$ cat src/rtl/audio_pkg.sv
// Shared definitions for the audio envelope shaper: state encodings, level
// width and saturating level-step helpers.
package audio_pkg;

  localparam int ENV_LEVEL_W = 4;
  localparam logic [ENV_LEVEL_W-1:0] ENV_LEVEL_MAX = 4'd15;

  typedef enum logic [2:0] {
    ENV_IDLE    = 3'd0,
    ENV_ATTACK  = 3'd1,
    ENV_DECAY   = 3'd2,
    ENV_SUSTAIN = 3'd3,
    ENV_RELEASE = 3'd4
  } env_state_e;

  function automatic logic [ENV_LEVEL_W-1:0] level_inc(input logic [ENV_LEVEL_W-1:0] lvl);
    return (lvl == ENV_LEVEL_MAX) ? ENV_LEVEL_MAX : lvl + 4'd1;
  endfunction

  function automatic logic [ENV_LEVEL_W-1:0] level_dec(input logic [ENV_LEVEL_W-1:0] lvl);
    return (lvl == 4'd0) ? 4'd0 : lvl - 4'd1;
  endfunction

endpackage

$ cat src/rtl/env_pwm.sv
// 16-slot PWM gate: a free-running slot counter compared against the current
// envelope level, so level N opens the gate for N of every 16 cycles.
module env_pwm
  import audio_pkg::*;
(
  input  logic                   clk,
  input  logic                   rst,
  input  logic [ENV_LEVEL_W-1:0] level,
  output logic                   gate
);

  logic [ENV_LEVEL_W-1:0] pwm_cnt_q;
  logic [ENV_LEVEL_W-1:0] pwm_cnt_d;

  always_comb begin
    pwm_cnt_d = pwm_cnt_q + 4'd1;
    gate      = (pwm_cnt_q < level);
  end

  always_ff @(posedge clk) begin
    if (rst) begin
      pwm_cnt_q <= '0;
    end else begin
      pwm_cnt_q <= pwm_cnt_d;
    end
  end

endmodule

$ cat src/rtl/audio_envelope.sv
// ADSR envelope shaper: steps a 4-bit level once per TICK_DIV cycles and gates
// the incoming tone through a level-controlled PWM onto a single audio bit.
//   state   | meaning
//   IDLE    | silent, level held at 0, waiting for a note
//   ATTACK  | level rising toward 15
//   DECAY   | level falling toward SUSTAIN_LEVEL
//   SUSTAIN | level held while the note is held
//   RELEASE | note ended, level falling toward 0
module audio_envelope
  import audio_pkg::*;
#(
  parameter int TICK_DIV      = 65536,
  parameter int SUSTAIN_LEVEL = 8
) (
  input  logic                   clk,
  input  logic                   rst,
  input  logic                   tone_in,
  input  logic [7:0]             note_code,
  input  logic                   audio_en,
  output logic                   audio_out,
  output logic [ENV_LEVEL_W-1:0] env_level,
  output logic [2:0]             env_state
);

  localparam int PRE_W = $clog2(TICK_DIV);
  localparam logic [PRE_W-1:0] PRE_LAST = PRE_W'(TICK_DIV - 1);
  localparam logic [ENV_LEVEL_W-1:0] SUS_LVL = ENV_LEVEL_W'(SUSTAIN_LEVEL);

  logic [7:0]             note_prev_q, note_prev_d;
  logic [PRE_W-1:0]       pre_q, pre_d;
  env_state_e             state_q, state_d;
  logic [ENV_LEVEL_W-1:0] level_q, level_d;
  logic                   audio_out_q, audio_out_d;

  logic trigger;
  logic release_req;
  logic tick;
  logic gate;

  always_comb begin
    trigger     = (note_code != note_prev_q) && (note_code != 8'd0);
    release_req = (note_code == 8'd0) && (note_prev_q != 8'd0);
    tick        = (pre_q == PRE_LAST);
    note_prev_d = note_code;
    // Restarting the prescaler on a trigger makes the first step land a full
    // TICK_DIV after the note edge, independent of the previous phase.
    if (trigger || tick) begin
      pre_d = '0;
    end else begin
      pre_d = pre_q + 1'b1;
    end
  end

  always_comb begin
    state_d = state_q;
    level_d = level_q;
    if (trigger) begin
      state_d = ENV_ATTACK;
    end else if (release_req &&
                 (state_q == ENV_ATTACK || state_q == ENV_DECAY || state_q == ENV_SUSTAIN)) begin
      state_d = ENV_RELEASE;
    end else if (tick) begin
      case (state_q)
        ENV_ATTACK: begin
          level_d = level_inc(level_q);
          if (level_d == ENV_LEVEL_MAX) begin
            state_d = ENV_DECAY;
          end
        end
        ENV_DECAY: begin
          if (level_q > SUS_LVL) begin
            level_d = level_dec(level_q);
            if (level_d == SUS_LVL) begin
              state_d = ENV_SUSTAIN;
            end
          end else begin
            state_d = ENV_SUSTAIN;
          end
        end
        ENV_RELEASE: begin
          level_d = level_dec(level_q);
          if (level_d == 4'd0) begin
            state_d = ENV_IDLE;
          end
        end
        default: begin
          state_d = state_q;
        end
      endcase
    end
  end

  env_pwm u_pwm (
    .clk   (clk),
    .rst   (rst),
    .level (level_q),
    .gate  (gate)
  );

  always_comb begin
    audio_out_d = tone_in & gate & audio_en;
  end

  always_ff @(posedge clk) begin
    if (rst) begin
      note_prev_q <= '0;
      pre_q       <= '0;
      state_q     <= ENV_IDLE;
      level_q     <= '0;
      audio_out_q <= 1'b0;
    end else begin
      note_prev_q <= note_prev_d;
      pre_q       <= pre_d;
      state_q     <= state_d;
      level_q     <= level_d;
      audio_out_q <= audio_out_d;
    end
  end

  assign audio_out = audio_out_q;
  assign env_level = level_q;
  assign env_state = state_q;

endmodule

$ cat config.mk
export PLATFORM = ihp-sg13g2
export DESIGN_NAME = audio_envelope
export DESIGN_NICKNAME = d
export VERILOG_FILES = /design/src/rtl/audio_pkg.sv /design/src/rtl/env_pwm.sv /design/src/rtl/audio_envelope.sv
export SDC_FILE = /design/constraint.sdc
export NUM_CORES = 1
export LEC_CHECK = 0
export ABC_CLOCK_PERIOD_IN_PS = 4200
export BUFFER_PORTS_ARGS = -buffer_cell sg13g2_buf_4
export CAP_MARGIN = 25
export CELL_PAD_IN_SITES_DETAIL_PLACEMENT = 2
export CELL_PAD_IN_SITES_GLOBAL_PLACEMENT = 2
export CORE_ASPECT_RATIO = 0.7
export CORE_MARGIN = 25
export CORE_UTILIZATION = 42
export CTS_CLUSTER_DIAMETER = 100
export DETAILED_ROUTE_END_ITERATION = 8
export GPL_ROUTABILITY_DRIVEN = 1
export PLACE_DENSITY = 0.95
export SLEW_MARGIN = 0
export SYNTH_ARGS = -nofsm -noshare
export SYNTH_HDL_FRONTEND = slang
export SYNTH_SLANG_ARGS = --single-unit
export TNS_END_PERCENT = 20
$ cat constraint.sdc
create_clock -name clk -period 4.2 [get_ports clk]
set_input_delay 0 -clock clk [delete_from_list [all_inputs] [get_ports clk]]
set_output_delay 0 -clock clk [all_outputs]
set_load 0.005 [all_outputs]
$ cat ihp-sg13g2_excerpts/config.mk
# Excerpt of ihp-sg13g2/config.mk
# The design's config.mk overrides what is set with ?=.
export DONT_USE_CELLS += \
sg13g2_lgcp_1 \
sg13g2_sighold \
sg13g2_slgcp_1 \
sg13g2_dfrbp_2
export IO_PLACER_V ?= Metal2
export IO_PLACER_H ?= Metal3
export CORE_MARGIN ?= 17.5
export PLACE_DENSITY ?= 0.65
export MIN_ROUTING_LAYER    ?= Metal2
export MAX_ROUTING_LAYER    ?= Metal5
$ cat ihp-sg13g2_excerpts/tech.lef
# Excerpt of ihp-sg13g2/lef/sg13g2_tech.lef
LAYER Metal1
  TYPE ROUTING ;
  DIRECTION HORIZONTAL ;
  PITCH 0.42 ;
  WIDTH 0.16 ;
END Metal1
LAYER Metal2
  TYPE ROUTING ;
  DIRECTION VERTICAL ;
  PITCH 0.48 ;
  WIDTH 0.20 ;
END Metal2
LAYER Metal3
  TYPE ROUTING ;
  DIRECTION HORIZONTAL ;
  PITCH 0.42 ;
  WIDTH 0.20 ;
END Metal3
LAYER Metal4
  TYPE ROUTING ;
  DIRECTION VERTICAL ;
  PITCH 0.48 ;
  WIDTH 0.20 ;
END Metal4
LAYER Metal5
  TYPE ROUTING ;
  DIRECTION HORIZONTAL ;
  PITCH 0.42 ;
  WIDTH 0.20 ;
END Metal5
# Excerpt of ihp-sg13g2/lef/sg13g2_stdcell.lef
SITE CoreSite
  CLASS CORE ;
  SIZE 0.48 BY 3.78 ;
END CoreSite
$ cat ihp-sg13g2_excerpts/setRC.tcl
# Excerpt of ihp-sg13g2/setRC.tcl
# Resistance in kohm and capacitance in pF, per um of wire. Final timing uses extracted values instead.
set_layer_rc -layer Metal2 -resistance 2.53519E-03 -capacitance 1.69121E-04
set_layer_rc -layer Metal3 -resistance 1.54329E-03 -capacitance 1.82832E-04
set_layer_rc -layer Metal4 -resistance 6.31424E-04 -capacitance 1.66454E-04
set_layer_rc -layer Metal5 -resistance 6.84051E-04 -capacitance 8.57431E-05
set_wire_rc -signal -resistance 2.07259E-03 -capacitance 1.73072E-04
set_wire_rc -clock -resistance 2.48603E-03 -capacitance 1.44812E-04
$ cat ihp-sg13g2_excerpts/cells.lib
/* Parts of the Liberty data used for synthesis and timing (excerpt, values as in the source). It
   holds, for a selection of cell families, the type with the most total area after synthesis of the
   first run. It also covers part of the worst setup path after layout of the first run. Some of
   that path's arcs have their delay table, with only the index points near the path's slews and
   loads. Of an arc's conditions, only those that set its delay on the path are kept. The other
   tables are samples, cut to their first index points. Everything else is left out. */
/* ihp-sg13g2/lib/sg13g2_stdcell_typ_1p20V_25C.lib */
library (sg13g2_stdcell_typ_1p20V_25C) {
  delay_model : table_lookup;
  capacitive_load_unit (1,pf);
  leakage_power_unit : "1pW";
  time_unit : "1ns";
  voltage_unit : "1V";
  nom_temperature : 25;
  nom_voltage : 1.2;
  operating_conditions (sg13g2_stdcell_typ_1p20V_25C) {
    process : 1;
    temperature : 25;
    voltage : 1.2;
  }
  power_lut_template (POWER_7x7ds1) {
    variable_1 : input_transition_time;
    variable_2 : total_output_net_capacitance;
  }
  lu_table_template (TIMING_DELAY_7x7ds1) {
    variable_1 : input_net_transition;
    variable_2 : total_output_net_capacitance;
  }
  power_lut_template (passive_POWER_7x1ds1) {
    variable_1 : input_transition_time;
  }
  cell (sg13g2_a21oi_1) {
    area : 9.072;
    cell_leakage_power : 114.477;
    pin (Y) {
      direction : "output";
      function : "!((A1*A2)+B1)";
      max_capacitance : 0.3;
      timing () {
        related_pin : "A1";
        timing_sense : negative_unate;
        timing_type : combinational;
        cell_rise (TIMING_DELAY_7x7ds1) {
          index_1 ("0.0186, 0.0966");
          index_2 ("0.001, 0.0234");
          values ( \
            "0.0469102, 0.178703", \
            "0.0726478, 0.211162" \
          );
        }
      }
    }
    pin (A1) {
      direction : "input";
      capacitance : 0.00301392;
      rise_capacitance : 0.00298592;
      fall_capacitance : 0.00304192;
    }
    pin (A2) {
      direction : "input";
      capacitance : 0.00304949;
      rise_capacitance : 0.00309582;
      fall_capacitance : 0.00300316;
    }
    pin (B1) {
      direction : "input";
      capacitance : 0.00287829;
      rise_capacitance : 0.0029488;
      fall_capacitance : 0.00280779;
    }
  }
  cell (sg13g2_and4_1) {
    area : 14.5152;
    pin (X) {
      direction : "output";
      function : "(A*B*C*D)";
      max_capacitance : 0.3;
      timing () {
        related_pin : "D";
        timing_sense : positive_unate;
        timing_type : combinational;
        cell_rise (TIMING_DELAY_7x7ds1) {
          index_1 ("0.0966, 0.174, 0.3294, 0.6408");
          index_2 ("0.001, 0.0234, 0.039");
          values ( \
            "0.167619, 0.250848, 0.296248", \
            "0.188147, 0.272422, 0.317811", \
            "0.219707, 0.306693, 0.352879", \
            "0.266848, 0.358678, 0.406037" \
          );
        }
      }
    }
    pin (A) {
      direction : "input";
      capacitance : 0.00236977;
      rise_capacitance : 0.0023564;
      fall_capacitance : 0.00238314;
    }
    pin (B) {
      direction : "input";
      capacitance : 0.00249579;
      rise_capacitance : 0.00253026;
      fall_capacitance : 0.00246131;
    }
    pin (C) {
      direction : "input";
      capacitance : 0.00249119;
      rise_capacitance : 0.00253497;
      fall_capacitance : 0.00244741;
    }
    pin (D) {
      direction : "input";
      capacitance : 0.00249915;
      rise_capacitance : 0.00255237;
      fall_capacitance : 0.00244592;
    }
  }
  cell (sg13g2_dfrbpq_1) {
    area : 48.9888;
    cell_leakage_power : 510.516;
    pin (Q) {
      direction : "output";
      function : "IQ";
      max_capacitance : 0.3;
    }
    pin (CLK) {
      direction : "input";
      capacitance : 0.00276968;
      rise_capacitance : 0.00296935;
      fall_capacitance : 0.00253673;
      internal_power () {
        rise_power (passive_POWER_7x1ds1) {
          index_1 ("0.0186, 0.0966, 0.174");
          values ( \
            "0.0110468, 0.0106605, 0.0106869" \
          );
        }
      }
    }
    pin (D) {
      direction : "input";
      capacitance : 0.00141962;
      rise_capacitance : 0.00140953;
      fall_capacitance : 0.00142972;
    }
    pin (RESET_B) {
      direction : "input";
      capacitance : 0.00508666;
      rise_capacitance : 0.00509659;
      fall_capacitance : 0.00507838;
    }
    ff (IQ,IQN) {
      clear : "RESET_B'";
      clocked_on : "CLK";
      next_state : "D";
    }
  }
  cell (sg13g2_mux2_2) {
    area : 19.9584;
    pin (X) {
      direction : "output";
      function : "(!S*A0)+(S*A1)";
      max_capacitance : 0.6;
      timing () {
        related_pin : "S";
        timing_sense : negative_unate;
        timing_type : combinational;
        when : "(A0 * !A1)";
        cell_fall (TIMING_DELAY_7x7ds1) {
          index_1 ("0.0966, 0.174, 0.3294");
          index_2 ("0.001, 0.0468");
          values ( \
            "0.193317, 0.272163", \
            "0.214624, 0.293276", \
            "0.245266, 0.323874" \
          );
        }
      }
    }
    pin (A0) {
      direction : "input";
      capacitance : 0.00277208;
      rise_capacitance : 0.00281155;
      fall_capacitance : 0.0027326;
    }
    pin (A1) {
      direction : "input";
      capacitance : 0.00287527;
      rise_capacitance : 0.00291488;
      fall_capacitance : 0.00283566;
    }
    pin (S) {
      direction : "input";
      capacitance : 0.00504218;
      rise_capacitance : 0.0050886;
      fall_capacitance : 0.00499575;
    }
  }
  cell (sg13g2_nand2_1) {
    area : 7.2576;
    cell_leakage_power : 81.2456;
    pin (Y) {
      direction : "output";
      function : "!(A*B)";
      max_capacitance : 0.3;
    }
    pin (A) {
      direction : "input";
      capacitance : 0.00288593;
      rise_capacitance : 0.00292764;
      fall_capacitance : 0.00284422;
    }
    pin (B) {
      direction : "input";
      capacitance : 0.00297812;
      rise_capacitance : 0.00309603;
      fall_capacitance : 0.0028602;
    }
  }
  cell (sg13g2_nand3_1) {
    area : 9.072;
    pin (Y) {
      direction : "output";
      function : "!(A*B*C)";
      max_capacitance : 0.3;
      timing () {
        related_pin : "B";
        timing_sense : negative_unate;
        timing_type : combinational;
        cell_fall (TIMING_DELAY_7x7ds1) {
          index_1 ("0.0966, 0.174");
          index_2 ("0.001, 0.0234, 0.039");
          values ( \
            "0.0793009, 0.223065, 0.316535", \
            "0.0964369, 0.254611, 0.349713" \
          );
        }
      }
    }
    pin (A) {
      direction : "input";
      capacitance : 0.00287977;
      rise_capacitance : 0.00291574;
      fall_capacitance : 0.0028438;
    }
    pin (B) {
      direction : "input";
      capacitance : 0.00300949;
      rise_capacitance : 0.00311491;
      fall_capacitance : 0.00290407;
    }
    pin (C) {
      direction : "input";
      capacitance : 0.00297917;
      rise_capacitance : 0.00310025;
      fall_capacitance : 0.00285809;
    }
  }
  cell (sg13g2_nor2_1) {
    area : 7.2576;
    cell_leakage_power : 82.9235;
    pin (Y) {
      direction : "output";
      function : "!(A+B)";
      max_capacitance : 0.3;
    }
    pin (A) {
      direction : "input";
      capacitance : 0.00304068;
      rise_capacitance : 0.00301218;
      fall_capacitance : 0.00306918;
    }
    pin (B) {
      direction : "input";
      capacitance : 0.00291906;
      rise_capacitance : 0.00299277;
      fall_capacitance : 0.00284534;
    }
  }
  cell (sg13g2_xor2_1) {
    area : 14.5152;
    cell_leakage_power : 184.817;
    pin (X) {
      direction : "output";
      function : "(A^B)";
      max_capacitance : 0.3;
      internal_power () {
        related_pin : "B";
        rise_power (POWER_7x7ds1) {
          index_1 ("0.0186, 0.0966");
          index_2 ("0.001, 0.0234, 0.039");
          values ( \
            "0.00742155, 0.00698425, 0.00675817", \
            "0.00669373, 0.00663575, 0.00648968" \
          );
        }
      }
    }
    pin (A) {
      direction : "input";
      capacitance : 0.00574527;
      rise_capacitance : 0.00581365;
      fall_capacitance : 0.00567688;
    }
    pin (B) {
      direction : "input";
      capacitance : 0.00513561;
      rise_capacitance : 0.00521677;
      fall_capacitance : 0.00505445;
    }
  }
}
; ---- Word level (Yosys, flattened, before mapping)
; Index checks and enable logic that the tools add are counted.
[classes]
add_sub_neg = 4
order_cmp = 2
eq_ne = 19
n_mux = 12
bitwise = 4
reduce_logical = 23
[ops]
columns = op, n
row1 = 5-bit AND reduction, 4
row2 = 3-bit two-way mux, 6
row3 = "16-bit by 1-bit adder with 16-bit output, second input constant", 1
row4 = "16-bit equality test, second input constant", 1
row5 = 8-bit nonzero test, 2
row6 = "4-bit equality test, second input constant", 3
row7 = 4-bit two-way mux, 3
row8 = 4-bit one-hot mux with 3 select lines, 1
row9 = 3-bit one-hot mux with 3 select lines, 1
row10 = "4-bit by 1-bit adder with 4-bit output, second input constant", 2
row11 = 4-bit logical NOT, 2
row12 = 8-bit logical NOT, 1
row13 = 8-bit inequality test, 1
row14 = "3-bit by 2-bit equality test with 1-bit output, second input constant", 2
row15 = 3-bit nonzero test, 2
row16 = "5-bit by 4-bit inequality test with 1-bit output, second input constant", 1
row17 = 5-bit nonzero test, 1
row18 = "4-bit greater-than comparator, second input constant", 1
row19 = 4-bit less-than comparator, 1
row20 = "2-bit by 1-bit inequality test with 1-bit output, second input constant", 2
row21 = "4-bit by 2-bit inequality test with 1-bit output, second input constant", 1
row22 = "4-bit by 3-bit inequality test with 1-bit output, second input constant", 1
row23 = "4-bit inequality test, second input constant", 1
row24 = 4-bit nonzero test, 1
row25 = 15 further kinds, 22
[totals]
regBits = 36
input_bits = 12
output_inout_bits = 8
wordCells = 72

; ---- Longest topological paths before layout
; Gate-level depths: netlist of the first run.
[logic_depth]
word_depth = 9
mapped_depth = 8
ltp_nobuf = 6

; ---- By module
; Synthesis of the first run repeated with hierarchy kept, for this count alone.
[hier_totals]
cells_unflattened = 222
hier_area_um2 = 3636.0
[by_module_without_submodules]
columns = module, instances, cells_per_inst, area_per_inst_um2, seq_area_each_um2
row1 = audio_envelope, 1, 195, 3206.0, 1567.6
row2 = env_pwm, 1, 27, 430.0, 196.0

; ---- Worst setup path after synthesis of the first run
; No wires, ideal clock.
[synth_timing]
path_type = reg-to-reg
start = register pre_q[0]
end = register level_q[3], in the netlist env_level[3]
setup_time_ns = 0.126
t_arrival_ns = 1.272
t_required_ns = 4.074
setup_slack_ns = 2.803
stages_incl_launch_ff = 9
path_buffers = 2
synth_period_minus_slack_ns = 1.397
cell_sequence = dfrbpq_1 -> and4_1 -> buf_4 -> nand3_1 -> nor4_2 -> and4_1 -> buf_8 -> mux2_2 -> a21oi_1
[synth_via]
elab_chain_len = 2
[synth_rtl]
columns = element, line
row1 = from (decl), audio_envelope.sv:30  ; logic [PRE_W-1:0] pre_q, pre_d;
row2 = from (signal assigned), audio_envelope.sv:113  ; pre_q <= pre_d;
row3 = 16-bit equality test, audio_envelope.sv:43  ; tick = (pre_q == PRE_LAST);
row4 = 5-bit AND reduction (no source line), --
row5 = to (signal assigned), audio_envelope.sv:115  ; level_q <= level_d;
row6 = to (decl), audio_envelope.sv:32  ; logic [ENV_LEVEL_W-1:0] level_q, level_d;
; No other way between the ends.
; A chain may end at the register's enable or synchronous reset.

; ---- Final worst setup path of the first run
[layout_timing]
start = register pre_q[0]
end = register level_q[0], in the netlist env_level[0]
; The elaborated chain is that of the path after synthesis.

; ---- Use of the excerpt's cells after synthesis of the first run
[synth_cells_by_type]
columns = lib_cell, n, total_area_um2
row1 = dfrbpq_1, 36, 1763.6
row2 = xor2_1, 18, 261.3
row3 = nor2_1, 31, 225.0
row4 = nand2_1, 17, 123.4
row5 = nand3_1, 12, 108.9
row6 = a21oi_1, 9, 81.6
row7 = and4_1, 3, 43.5
row8 = mux2_2, 2, 39.9
row9 = other types (21), 87, 905.3
row10 = all cells, 215, 3552.6

; ---- Slew, load and delay along the final worst setup path of the first run
; Loads are pin plus wire capacitance. Wire resistance can move a delay away from a plain table lookup.
[layout_path_start]
path_type = reg-to-reg
launch_clk_at_ns = 0.2243
[layout_path_arcs]
columns = lib_cell, arc, edges, input_wire_delay_ns, in_slew_ns, load_pF, cell_delay_ns
row1 = dfrbpq_1, CLK->Q, rise->rise, 0.0000, 0.0384, 0.0242, 0.2332
row2 = and4_1, B->X, rise->rise, 0.0002, 0.1040, 0.0337, 0.2727
row3 = nand3_1, B->Y, rise->fall, 0.0006, 0.1529, 0.0267, 0.2656
row4 = nor4_2, D->Y, fall->rise, 0.0002, 0.2402, 0.0148, 0.2062
row5 = and4_1, D->X, rise->rise, 0.0002, 0.2000, 0.0352, 0.3121
row6 = mux2_2, S->X, rise->fall, 0.0005, 0.1590, 0.0064, 0.2197
row7 = a21oi_1, A1->Y, fall->rise, 0.0001, 0.0422, 0.0030, 0.0668
[layout_path_end]
t_arrival_ns = 1.8024
t_required_ns = 4.3060
setup_slack_ns = 2.5036

==> summary.json, run 1 <==
{
  "cts_post_setup_buffers_inserted": 0,
  "routabilityCongestion": 0.478,
  "nNetsFinal": 303,
  "holdCritStartpoint": "rst",
  "viasPerCell": 6.11,
  "slew_violations": 0,
  "fmax_mhz": 589,
  "multi_input_area_mm2": 0.00165,
  "metal3_routed_wirelength_um": 3840,
  "post-synth-top-area-cell": "sg13g2_dfrbpq_1",
  "hpwl_um": 5670,
  "antenna_violating_nets_post_route": 0,
  "syn_area_per_cell_um2": 16.5,
  "floorplan.io_pins": 20,
  "number_of_optimization_iterations_in_the_first_detailed_route_pass": 4,
  "post-route-min-period_ns": 1.70,
  "clock_tree_from_tritoncts": "built",
  "seq_area_frac_synth": 0.496,
  "drt_iter0_markers": 82,
  "tritoncts.num_buffers": 9,
  "criticalPathCategory": "register to register",
  "min-delay-path-class": "input pin to register",
  "synth-seq-cells": 36,
  "worstHoldEndpoint": "env_level[1]",
  "design.core.area_mm2": 0.00786,
  "final-setup-viol-count": 0,
  "critical_path_peak_fanout": 6,
  "yosys_most_used_dff": "sg13g2_dfrbpq_1",
  "netlist_area_mm2": 0.00355,
  "worst_r2r_path_depth": 6,
  "cts-root-buf": "sg13g2_buf_4",
  "grt_start_max_net_pins": 9,
  "cts.htree.levels": 3,
  "ff2ff_setup_slack_ns": 2.50,
  "synthToLayoutAreaGrowth_pct": 23.9,
  "die_x_um": 160,
  "r2r_end": "env_level[0]",
  "vias": 1791,
  "initial_core_util": 0.452,
  "drv_fanout": 0,
  "synth.top_cells.by_area": "sg13g2_dfrbpq_1 50%, sg13g2_xor2_1 7.4%, sg13g2_nor2_1 6.3%, sg13g2_xnor2_1 3.7%, sg13g2_nand2_1 3.5%",
  "synth_top_area_frac": 0.496,
  "end_kind": "register",
  "fill_cells": 470,
  "tns_ns": 0,
  "fin_worst_skew_ns": 0.00647,
  "power_density_mw_per_mm2": 156,
  "dp_worst_setup_slack_ns": 2.59,
  "cts_num_sinks": 36,
  "port_buffers": 19,
  "worst_ir_drop_vdd_v": 0.00164,
  "ys_types": 29,
  "leakage_power_figure_nw": 235,
  "rsz_0062_raised_after_global_routing": "false",
  "drcViolationCount": 0,
  "finalCritPeriodShare": 0.404,
  "min_delay_path_depth": 3,
  "std_cell_rows": 19,
  "max-clock-path-buffers": 2,
  "route.detailed.wl_per_inst_um": 30.8,
  "ys.warnings.count": 1,
  "cts.clk_slew.worst_paths_ns": 0.05,
  "run_status": "completed",
  "number_of_global_route_vias_before_repair": 1980,
  "maxCapViolations": 0,
  "grt_overflow": 0,
  "die_h_um": 127,
  "insertedDiodeCount": 0,
  "regArea_mm2": 0.00176,
  "start_kind": "register",
  "slew_headroom": 0.884,
  "tapCellCount": 0,
  "postRouteWirelength_um": 9030,
  "track_usage": 0.0625,
  "wire_length_of_the_first_global_routing_pass_um": 14100,
  "clkLatencyLatePin_ns": 0.23,
  "worstMarginPinSlew_ns": 0.290,
  "critPathArrivalTime_ns": 1.80,
  "antenna_found_initial": 0,
  "regToRegStartpoint": "pre_q[0]",
  "required_ns": 4.31,
  "final.setup.worst_slack_ns": 2.50,
  "synthesis.instances": 215,
  "final_report_hold_violation_count": 0,
  "metal2_wl_um": 5010,
  "wl_metal4_um": 174,
  "area_of_the_die_mm2": 0.0203,
  "drive_gt1_frac": 0.106
}
## cell usage in the layout (no fill, tap or decap)
cell type             count
sg13g2_dfrbpq_1          36
sg13g2_nand4_1            6
sg13g2_and4_1             3
sg13g2_buf_4             28
sg13g2_nand2_1           17
sg13g2_and2_1             4
sg13g2_xnor2_1            9
sg13g2_mux2_1             1
sg13g2_dlygate4sd3_1     12
sg13g2_nand3_1           12
sg13g2_or2_1              1
sg13g2_o21ai_1            9
sg13g2_a22oi_1            1
sg13g2_a21oi_1            9
sg13g2_nor2_1            31
sg13g2_or3_1              2
sg13g2_nor2b_1           10
sg13g2_nand2b_1           4
sg13g2_mux2_2             2
sg13g2_inv_1             15
sg13g2_xor2_1            18
sg13g2_tiehi             36
sg13g2_a221oi_1           3
sg13g2_nor3_1             3
sg13g2_a21o_1             4
sg13g2_or4_1              2
sg13g2_nor4_1             8
sg13g2_nor4_2             1
sg13g2_buf_1              6
## stage by stage
step                hold WS [ns]  cells  utilization  total power [mW]  instance area (um^2)
finish                     0.315    293        0.560             0.687                  4400
global route               0.308    293        0.560             0.707                  4400
CTS                        0.300    293        0.560             0.681                  4400
detailed placement         0.158    268        0.515             0.513                  4050
global placement           0.151    268        0.515             0.511                  4050
floorplan                 0.0844    250            -             0.498                  3810
## per-layer routing
| layer | part of all wire | track usage | up-vias |
|---|---|---|---|
| Metal5 | 0 | 0 | - |
| Metal1 | - | - | 880 |
| Metal2 | 0.56 | 0.169 | 875 |
| Metal3 | 0.43 | 0.0909 | 36 |
| Metal4 | 0.019 | 0 | 0 |
## repair_timing
item	in CTS	in global routing
endpoints found under the hold margin	13	0
setup endpoints to repair	0	0
gates resized for setup	0	0
hold buffers	12	0
## critical path, cell delays in order, from the launching register on
cell	delay, ns
sg13g2_dfrbpq_1	0.23
sg13g2_and4_1	0.27
sg13g2_nand3_1	0.27
sg13g2_nor4_2	0.21
sg13g2_and4_1	0.31
sg13g2_mux2_2	0.22
sg13g2_a21oi_1	0.07
## worst max-delay path by stage
stage / start / endpoint / depth (start not counted)
global route: pre_q[0] / env_level[3] / 6
detailed placement: pre_q[0] / env_level[0] / 6
global placement: pre_q[0] / env_level[0] / 6
CTS: pre_q[0] / env_level[0] / 6
floorplan: pre_q[0] / env_level[3] / 8
finish: pre_q[0] / env_level[0] / 6
## report_power, final
group          switching, mW  internal (mW)
clock network         0.0865         0.0814
registers            0.00566          0.471
logic                 0.0215         0.0208
## synthesized netlist by cell type (3+ instances only)
cell	n
sg13g2_dfrbpq_1	36
sg13g2_nor2_1	31
sg13g2_xor2_1	18
sg13g2_nand2_1	17
sg13g2_nand3_1	12
sg13g2_inv_1	11
sg13g2_nor2b_1	10
sg13g2_a21oi_1	9
sg13g2_o21ai_1	9
sg13g2_xnor2_1	9
sg13g2_nor4_1	8
sg13g2_nand4_1	6
sg13g2_buf_1	5
sg13g2_a21o_1	4
sg13g2_and2_1	4
sg13g2_nand2b_1	4
sg13g2_a221oi_1	3
sg13g2_and4_1	3
sg13g2_nor3_1	3
## final cells by class
cell class                      instances  area share
Clock buffer                            9      0.0297
Clock inverter                          4     0.00495
Inverter                               11      0.0136
Multi-Input combinational cell        160       0.374
Sequential cell                        36       0.401
Tie cell                               36      0.0594
Timing Repair Buffer                   37       0.117
## cells by family (layout without fill, tap and decap cells)
family	after synthesis	after routing	synth area share
AO/OA/AOI/OAI	26	26	0.0756
XOR/XNOR	27	27	0.110
buffers and inverters	18	61	0.0378
flip-flops	36	36	0.496
multiplexers	3	3	0.0163
other	1	36	0.00204
AND/OR/NAND/NOR	104	104	0.261
## sequential cells by signal (all words and copies together) (netlist names)
register	count
pre_q	16
env_state	3
env_level	4
note_prev_q	8
u_pwm.pwm_cnt_q	4
audio_out	1
(Power assumes the default switching activity.)
==> run 2: changes to the inputs <==
ABC_CLOCK_PERIOD_IN_PS = 1600   (was 4200)
CORE_UTILIZATION = 39   (was 42)
PLACE_DENSITY = 0.92   (was 0.95)
clock period = 1.6 ns   (was 4.2 ns; I/O delays follow)
==> summary.json, run 2 (synthesized netlist as in run 1, its figures left out) <==
{
  "r2r_end": {"value": "env_level[0]", "change": "unchanged"},
  "nNetsFinal": {"value": 305, "change": "was 303"},
  "fmax": {"value": 664, "unit": "MHz", "change": "was 589 MHz"},
  "use_metal2": {"value": 0.107, "change": "was 0.169"},
  "cts_num_sinks": {"value": 36, "change": "unchanged"},
  "worst_r2r_path_depth": {"value": 6, "change": "unchanged"},
  "end_kind": {"value": "register", "change": "unchanged"},
  "power.internal": {"value": 1.50, "unit": "mW", "change": "was 0.573 mW"},
  "std_cell_rows": {"value": 20, "change": "was 19"},
  "port_buffers": {"value": 19, "change": "unchanged"},
  "crit_family": {"value": "simple AND/OR/NAND/NOR gates", "change": "unchanged"},
  "antenna_found_initial": {"value": 0, "change": "unchanged"},
  "final.setup.worst_slack": {"value": 0.0934, "unit": "ns", "change": "was 2.50 ns"},
  "die_x": {"value": 164, "unit": "um", "change": "was 160 um"},
  "critical_path_peak_fanout": {"value": 6, "change": "unchanged"},
  "run_status": {"value": "completed", "change": "unchanged"},
  "max_stage_delay": {"value": 0.31, "unit": "ns", "change": "about the same"},
  "crit_slowest_cell": {"value": "sg13g2_and4_1", "change": "unchanged"},
  "design.core.area": {"value": 0.00856, "unit": "mm^2", "change": "was 0.00786 mm^2"},
  "worstMarginPinSlew": {"value": 0.302, "unit": "ns", "change": "was 0.290 ns"},
  "final_report_hold_violation_count": {"value": 0, "change": "unchanged"},
  "power_density": {"value": 405, "unit": "mW/mm^2", "change": "was 156 mW/mm^2"},
  "finalCritPeriodShare": {"value": 0.942, "change": "was 0.404"},
  "rsz_0062_raised_after_global_routing": {"value": "false", "change": "unchanged"},
  "vias": {"value": 1646, "change": "was 1791"},
  "hpwl": {"value": 5320, "unit": "um", "change": "was 5670 um"},
  "clkLatencyLatePin": {"value": 0.23, "unit": "ns", "change": "about the same"},
  "cts.htree.levels": {"value": 3, "change": "unchanged"},
  "final_design_area_no_fill": {"value": 0.00441, "unit": "mm^2", "change": "was 0.00440 mm^2"},
  "switching_share": {"value": 0.157, "change": "was 0.165"},
  "critical_path_cell_by_cell": {"value": "and4_1 > nand3_1 > nor4_2 > and4_1 > mux2_2 > a21oi_1", "change": "unchanged"},
  "regArea": {"value": 0.00176, "unit": "mm^2", "change": "unchanged"},
  "post-place-cells": {"value": 271, "change": "was 268"},
  "global_route.usage.metal3": {"value": 0.0836, "change": "was 0.0909"},
  "detailed_place.area": {"value": 0.00408, "unit": "mm^2", "change": "was 0.00405 mm^2"},
  "slew_violations": {"value": 0, "change": "unchanged"},
  "leakage_power_figure": {"value": 275, "unit": "nW", "change": "was 235 nW"},
  "start_kind": {"value": "register", "change": "unchanged"},
  "cts.hold.buffers_added": {"value": 11, "change": "was 12"},
  "worst_ir_drop_vdd": {"value": 0.00393, "unit": "V", "change": "was 0.00164 V"},
  "required": {"value": 1.69, "unit": "ns", "change": "was 4.31 ns"},
  "power.sequential.fraction": {"value": 0.700, "change": "was 0.694"},
  "critPathArrivalTime": {"value": 1.60, "unit": "ns", "change": "was 1.80 ns"},
  "post-route-min-period": {"value": 1.51, "unit": "ns", "change": "was 1.70 ns"},
  "netSwitchingPower": {"value": 0.280, "unit": "mW", "change": "was 0.114 mW"},
  "slew_headroom": {"value": 0.880, "change": "was 0.884"},
  "criticalPathCategory": {"value": "register to register", "change": "unchanged"},
  "cp_num_cells": {"value": 6, "change": "unchanged"},
  "wl_metal4": {"value": 54, "unit": "um", "change": "was 174 um"},
  "tns": {"value": 0, "unit": "ns", "change": "unchanged"},
  "track_usage": {"value": 0.0472, "change": "was 0.0625"},
  "regToRegStartpoint": {"value": "pre_q[0]", "change": "unchanged"},
  "largest_register": {"value": "pre_q", "change": "unchanged"},
  "min-delay-path-class": {"value": "input pin to register", "change": "unchanged"},
  "crit_top_cell": {"value": "sg13g2_and4_1", "change": "unchanged"},
  "max-clock-path-buffers": {"value": 2, "change": "unchanged"},
  "largest_register_ff_count": {"value": 16, "change": "unchanged"},
  "multi_input_area": {"value": 0.00165, "unit": "mm^2", "change": "unchanged"},
  "grt_start_max_net_pins": {"value": 9, "change": "unchanged"},
  "dp_worst_setup_slack": {"value": 0.113, "unit": "ns", "change": "was 2.59 ns"},
  "biggestRegsByFlops": {"value": "pre_q (16), note_prev_q (8)", "change": "unchanged"},
  "wire_length_of_the_first_global_routing_pass": {"value": 11500, "unit": "um", "change": "was 14100 um"},
  "number_of_optimization_iterations_in_the_first_detailed_route_pass": {"value": 6, "change": "was 4"},
  "route.detailed.wl_per_inst": {"value": 24.0, "unit": "um", "change": "was 30.8 um"},
  "most_used_cells_in_the_layout_excluding_fill_and_tap_cells": {"value": "36 x sg13g2_dfrbpq_1, 36 x sg13g2_tiehi, 31 x sg13g2_nor2_1", "change": "unchanged"},
  "ctsResizeCount": {"value": 0, "change": "unchanged"},
  "drcViolationCount": {"value": 0, "change": "unchanged"},
  "die_h": {"value": 130, "unit": "um", "change": "was 127 um"},
  "finalHoldWorstSlack": {"value": 0.284, "unit": "ns", "change": "was 0.315 ns"},
  "finalNonFillerCells": {"value": 295, "change": "was 293"},
  "area_of_the_die": {"value": 0.0213, "unit": "mm^2", "change": "was 0.0203 mm^2"},
  "maxCapViolations": {"value": 0, "change": "unchanged"},
  "drv_fanout": {"value": 0, "change": "unchanged"},
  "initial_core_util": {"value": 0.415, "change": "was 0.452"},
  "clock_tree_from_tritoncts": {"value": "built", "change": "unchanged"},
  "tapCellCount": {"value": 0, "change": "unchanged"},
  "worstHoldEndpoint": {"value": "audio_out", "change": "was env_level[1]"},
  "fill_cells": {"value": 548, "change": "was 470"},
  "drive_gt1_frac": {"value": 0.108, "change": "was 0.106"},
  "tritoncts.num_buffers": {"value": 9, "change": "unchanged"},
  "antenna_violating_nets_post_route": {"value": 0, "change": "unchanged"},
  "power.share.clock": {"value": 0.244, "change": "was 0.245"},
  "cts_post_setup_buffers_inserted": {"value": 0, "change": "unchanged"},
  "comb_power_share": {"value": 0.057, "change": "was 0.062"},
  "final-setup-viol-count": {"value": 0, "change": "unchanged"},
  "grt_use_metal4": {"value": 0, "change": "unchanged"},
  "viasPerCell": {"value": 5.58, "change": "was 6.11"},
  "cts.clk_slew.worst_paths": {"value": 0.05, "unit": "ns", "change": "about the same"},
  "critPathBufInv": {"value": 0, "change": "unchanged"},
  "ff2ff_setup_slack": {"value": 0.09, "unit": "ns", "change": "was 2.50 ns"},
  "postRouteWirelength": {"value": 7080, "unit": "um", "change": "was 9030 um"},
  "fin_worst_skew": {"value": 0.00947, "unit": "ns", "change": "was 0.00647 ns"},
  "grt-busiest-layer": {"value": "Metal2", "change": "unchanged"},
  "drt_iter0_markers": {"value": 58, "change": "was 82"},
  "insertedDiodeCount": {"value": 0, "change": "unchanged"},
  "metal2_wl": {"value": 3620, "unit": "um", "change": "was 5010 um"},
  "synthToLayoutAreaGrowth": {"value": 24.1, "unit": "%", "change": "was 23.9%"},
  "metal3_routed_wirelength": {"value": 3410, "unit": "um", "change": "was 3840 um"},
  "min_delay_path_depth": {"value": 4, "change": "was 3"},
  "grt_overflow": {"value": 0, "change": "unchanged"},
  "routabilityCongestion": {"value": 0.478, "change": "unchanged"},
  "holdCritStartpoint": {"value": "audio_en", "change": "was rst"},
  "cts-root-buf": {"value": "sg13g2_buf_4", "change": "unchanged"},
  "number_of_global_route_vias_before_repair": {"value": 1917, "change": "was 1980"},
  "floorplan.io_pins": {"value": 20, "change": "unchanged"}
}
run 2: how the worst max path moves through the flow:
stage / startpoint / slack, ns / endpoint
2_1_floorplan: pre_q[0] / 0.20 / env_level[3]
3_3_place_gp: pre_q[0] / 0.19 / env_level[0]
3_5_place_dp: pre_q[0] / 0.11 / env_level[0]
4_1_cts: pre_q[0] / 0.1 / env_level[0]
5_1_grt: pre_q[0] / 0.02 / env_level[0]
6_report: pre_q[0] / 0.09 / env_level[0]
run 2: worst register-to-register path: stages, from the launching register on:
cell             delay (ns)
sg13g2_dfrbpq_1        0.23
sg13g2_and4_1          0.25
sg13g2_nand3_1         0.15
sg13g2_nor4_2          0.14
sg13g2_and4_1          0.31
sg13g2_mux2_2          0.22
sg13g2_a21oi_1         0.07
run 2: cell type report:
type | instances | share of cell area
Inverter | 11 | 0.0136
Clock inverter | 4 | 0.00494
Timing Repair Buffer | 39 | 0.119
Multi-Input combinational cell | 160 | 0.374
Sequential cell | 36 | 0.400
Clock buffer | 9 | 0.0296
Tie cell | 36 | 0.0593
run 2: power groups by stage:
stage | Sequential, mW | Combinational (mW) | Clock (mW)
global placement | 1.26 | 0.0811 | 0
floorplan | 1.26 | 0.0488 | 0
finish | 1.25 | 0.101 | 0.434
global route | 1.25 | 0.114 | 0.481
CTS | 1.25 | 0.0994 | 0.445
detailed placement | 1.26 | 0.0823 | 0
run 2: routing by layer:
| layer | up-vias | part of all wire |
|---|---|---|
| Metal1 | 881 | - |
| Metal2 | 748 | 0.51 |
| Metal5 | - | 0 |
| Metal3 | 17 | 0.48 |
| Metal4 | 0 | 0.0076 |
run 2: stage by stage:
stage	util	power (mW)
6_report	0.515	1.78
5_1_grt	0.515	1.84
4_1_cts	0.515	1.79
3_5_place_dp	0.476	1.34
3_3_place_gp	0.476	1.34
2_1_floorplan	-	1.31
==> run 3: changes to the inputs <==
CORE_MARGIN = not set   (was 25)
==> summary.json, run 3 (synthesized netlist as in run 1, its figures left out) <==
{
  "number_of_optimization_iterations_in_the_first_detailed_route_pass": {"value": 4, "change": "was 6"},
  "final_report_hold_violation_count": {"value": 0, "change": "unchanged"},
  "post-place-cells": {"value": 271, "change": "unchanged"},
  "final-setup-viol-count": {"value": 0, "change": "unchanged"},
  "rsz_0062_raised_after_global_routing": {"value": "false", "change": "unchanged"},
  "min_delay_path_depth": {"value": 5, "change": "was 4"},
  "insertedDiodeCount": {"value": 0, "change": "unchanged"},
  "post-route-min-period": {"value": 1.47, "unit": "ns", "change": "was 1.51 ns"},
  "vias": {"value": 1705, "change": "was 1646"},
  "required": {"value": 1.70, "unit": "ns", "change": "was 1.69 ns"},
  "start_kind": {"value": "input pin", "change": "was register"},
  "max-clock-path-buffers": {"value": 2, "change": "unchanged"},
  "run_status": {"value": "completed", "change": "unchanged"},
  "route.detailed.wl_per_inst": {"value": 26.2, "unit": "um", "change": "was 24.0 um"},
  "worst_r2r_path_depth": {"value": 6, "change": "unchanged"},
  "cts.clk_slew.worst_paths": {"value": 0.04, "unit": "ns", "change": "was 0.05 ns"},
  "drt_iter0_markers": {"value": 87, "change": "was 58"},
  "area_of_the_die": {"value": 0.0171, "unit": "mm^2", "change": "was 0.0213 mm^2"},
  "initial_core_util": {"value": 0.413, "change": "was 0.415"},
  "fill_cells": {"value": 544, "change": "was 548"},
  "detailed_place.area": {"value": 0.00407, "unit": "mm^2", "change": "was 0.00408 mm^2"},
  "critPathArrivalTime": {"value": 1.57, "unit": "ns", "change": "was 1.60 ns"},
  "grt_overflow": {"value": 0, "change": "unchanged"},
  "worstMarginPinSlew": {"value": 0.234, "unit": "ns", "change": "was 0.302 ns"},
  "port_buffers": {"value": 19, "change": "unchanged"},
  "clock_tree_from_tritoncts": {"value": "built", "change": "unchanged"},
  "slew_violations": {"value": 0, "change": "unchanged"},
  "antenna_found_initial": {"value": 0, "change": "unchanged"},
  "synthToLayoutAreaGrowth": {"value": 24.8, "unit": "%", "change": "was 24.1%"},
  "drv_fanout": {"value": 0, "change": "unchanged"},
  "slew_headroom": {"value": 0.907, "change": "was 0.880"},
  "postRouteWirelength": {"value": 7800, "unit": "um", "change": "was 7080 um"},
  "track_usage": {"value": 0.0665, "change": "was 0.0472"},
  "min-delay-path-class": {"value": "input pin to register", "change": "unchanged"},
  "end_kind": {"value": "register", "change": "unchanged"},
  "power_density": {"value": 404, "unit": "mW/mm^2", "change": "was 405 mW/mm^2"},
  "drcViolationCount": {"value": 0, "change": "unchanged"},
  "clkLatencyLatePin": {"value": 0.23, "unit": "ns", "change": "about the same"},
  "finalNonFillerCells": {"value": 298, "change": "was 295"},
  "finalHoldWorstSlack": {"value": 0.171, "unit": "ns", "change": "was 0.284 ns"},
  "wire_length_of_the_first_global_routing_pass": {"value": 12500, "unit": "um", "change": "was 11500 um"},
  "multi_input_area": {"value": 0.00165, "unit": "mm^2", "change": "about the same"},
  "nNetsFinal": {"value": 308, "change": "was 305"},
  "number_of_global_route_vias_before_repair": {"value": 1870, "change": "was 1917"},
  "tritoncts.num_buffers": {"value": 9, "change": "unchanged"},
  "die_h": {"value": 115, "unit": "um", "change": "was 130 um"},
  "routabilityCongestion": {"value": 0.486, "change": "was 0.478"},
  "fmax": {"value": 679, "unit": "MHz", "change": "was 664 MHz"},
  "design.core.area": {"value": 0.00860, "unit": "mm^2", "change": "was 0.00856 mm^2"},
  "fin_worst_skew": {"value": 0.00657, "unit": "ns", "change": "was 0.00947 ns"},
  "final.setup.worst_slack": {"value": 0.128, "unit": "ns", "change": "was 0.0934 ns"},
  "viasPerCell": {"value": 5.72, "change": "was 5.58"},
  "biggestRegsByFlops": {"value": "pre_q (16), note_prev_q (8)", "change": "unchanged"},
  "criticalPathCategory": {"value": "input pin to register", "change": "was register to register"},
  "most_used_cells_in_the_layout_excluding_fill_and_tap_cells": {"value": "36 x sg13g2_dfrbpq_1, 36 x sg13g2_tiehi, 30 x sg13g2_nor2_1", "change": "was 36 x sg13g2_dfrbpq_1, 36 x sg13g2_tiehi, 31 x sg13g2_nor2_1"},
  "maxCapViolations": {"value": 0, "change": "unchanged"},
  "finalCritPeriodShare": {"value": 0.920, "change": "was 0.942"},
  "drive_gt1_frac": {"value": 0.111, "change": "was 0.108"},
  "worst_ir_drop_vdd": {"value": 0.00523, "unit": "V", "change": "was 0.00393 V"},
  "antenna_violating_nets_post_route": {"value": 0, "change": "unchanged"},
  "final_design_area_no_fill": {"value": 0.00443, "unit": "mm^2", "change": "was 0.00441 mm^2"},
  "tapCellCount": {"value": 0, "change": "unchanged"},
  "cts_num_sinks": {"value": 36, "change": "unchanged"},
  "cts-root-buf": {"value": "sg13g2_buf_4", "change": "unchanged"},
  "hpwl": {"value": 5320, "unit": "um", "change": "about the same"},
  "tns": {"value": 0, "unit": "ns", "change": "unchanged"},
  "leakage_power_figure": {"value": 277, "unit": "nW", "change": "was 275 nW"},
  "std_cell_rows": {"value": 20, "change": "unchanged"},
  "floorplan.io_pins": {"value": 20, "change": "unchanged"},
  "largest_register": {"value": "pre_q", "change": "unchanged"},
  "largest_register_ff_count": {"value": 16, "change": "unchanged"},
  "critical_path_peak_fanout": {"value": 6, "change": "unchanged"},
  "grt_start_max_net_pins": {"value": 9, "change": "unchanged"},
  "die_x": {"value": 149, "unit": "um", "change": "was 164 um"},
  "dp_worst_setup_slack": {"value": 0.110, "unit": "ns", "change": "was 0.113 ns"},
  "cts.htree.levels": {"value": 3, "change": "unchanged"},
  "regArea": {"value": 0.00176, "unit": "mm^2", "change": "unchanged"}
}
run 3: changes by cell type in the layout (fill, tap and decap cells not counted), sizes merged:
| cell | delta |
|---|---|
| buf | +3 |
run 3: final timing paths:
kind	startpoint	endpoint	slack, ns
worst min-delay path	note_code[4]	env_state[2]	0.17
worst min register to register	u_pwm.pwm_cnt_q[0]	u_pwm.pwm_cnt_q[0]	0.34
worst max-delay path	note_code[1]	env_level[3]	0.13
worst max register to register	pre_q[0]	env_level[3]	0.13
run 3: per-stage QoR:
step	total power [mW]	utilization
after floorplan	1.31	-
after global placement	1.34	0.474
after detailed placement	1.35	0.474
after CTS	1.79	0.512
after global routing	1.85	0.515
final	1.79	0.515
run 3: per-layer routing:
| metal | wire (um) | global-route usage | up-vias |
|---|---|---|---|
| Metal3 | 3320 | 0.105 | 34 |
| Metal4 | 137 | 0 | 0 |
| Metal2 | 4340 | 0.170 | 781 |
| Metal5 | 0 | 0 | - |
| Metal1 | - | - | 890 |
run 3: power by group:
group | internal (mW) | switching, mW
combinational | 0.0543 | 0.0517
sequential | 1.24 | 0.0144
clock | 0.214 | 0.220
total | 1.50 | 0.286
run 3: timing repair:
item                                    4_1_cts  5_1_grt
endpoints found under the setup margin        0       10
resized for setup                             0        2
hold endpoints to repair                     11        0
hold buffers                                 11        0
setup buffers                                 0        3
run 3: critical path, cell delays in order:
cell and delay (ns):
sg13g2_dlygate4sd3_1 0.37, sg13g2_buf_4 0.09, sg13g2_xor2_1 0.12, sg13g2_nor4_1 0.25
sg13g2_a21o_1 0.22, sg13g2_and4_2 0.26, sg13g2_mux2_2 0.20, sg13g2_a21oi_1 0.06
run 3: cell type report:
| cell class | instances | share of cell area |
|---|---|---|
| Timing Repair Buffer | 42 | 0.122 |
| Clock buffer | 9 | 0.0295 |
| Sequential cell | 36 | 0.398 |
| Multi-Input combinational cell | 160 | 0.373 |
| Clock inverter | 4 | 0.00491 |
| Tie cell | 36 | 0.0589 |
| Inverter | 11 | 0.0135 |
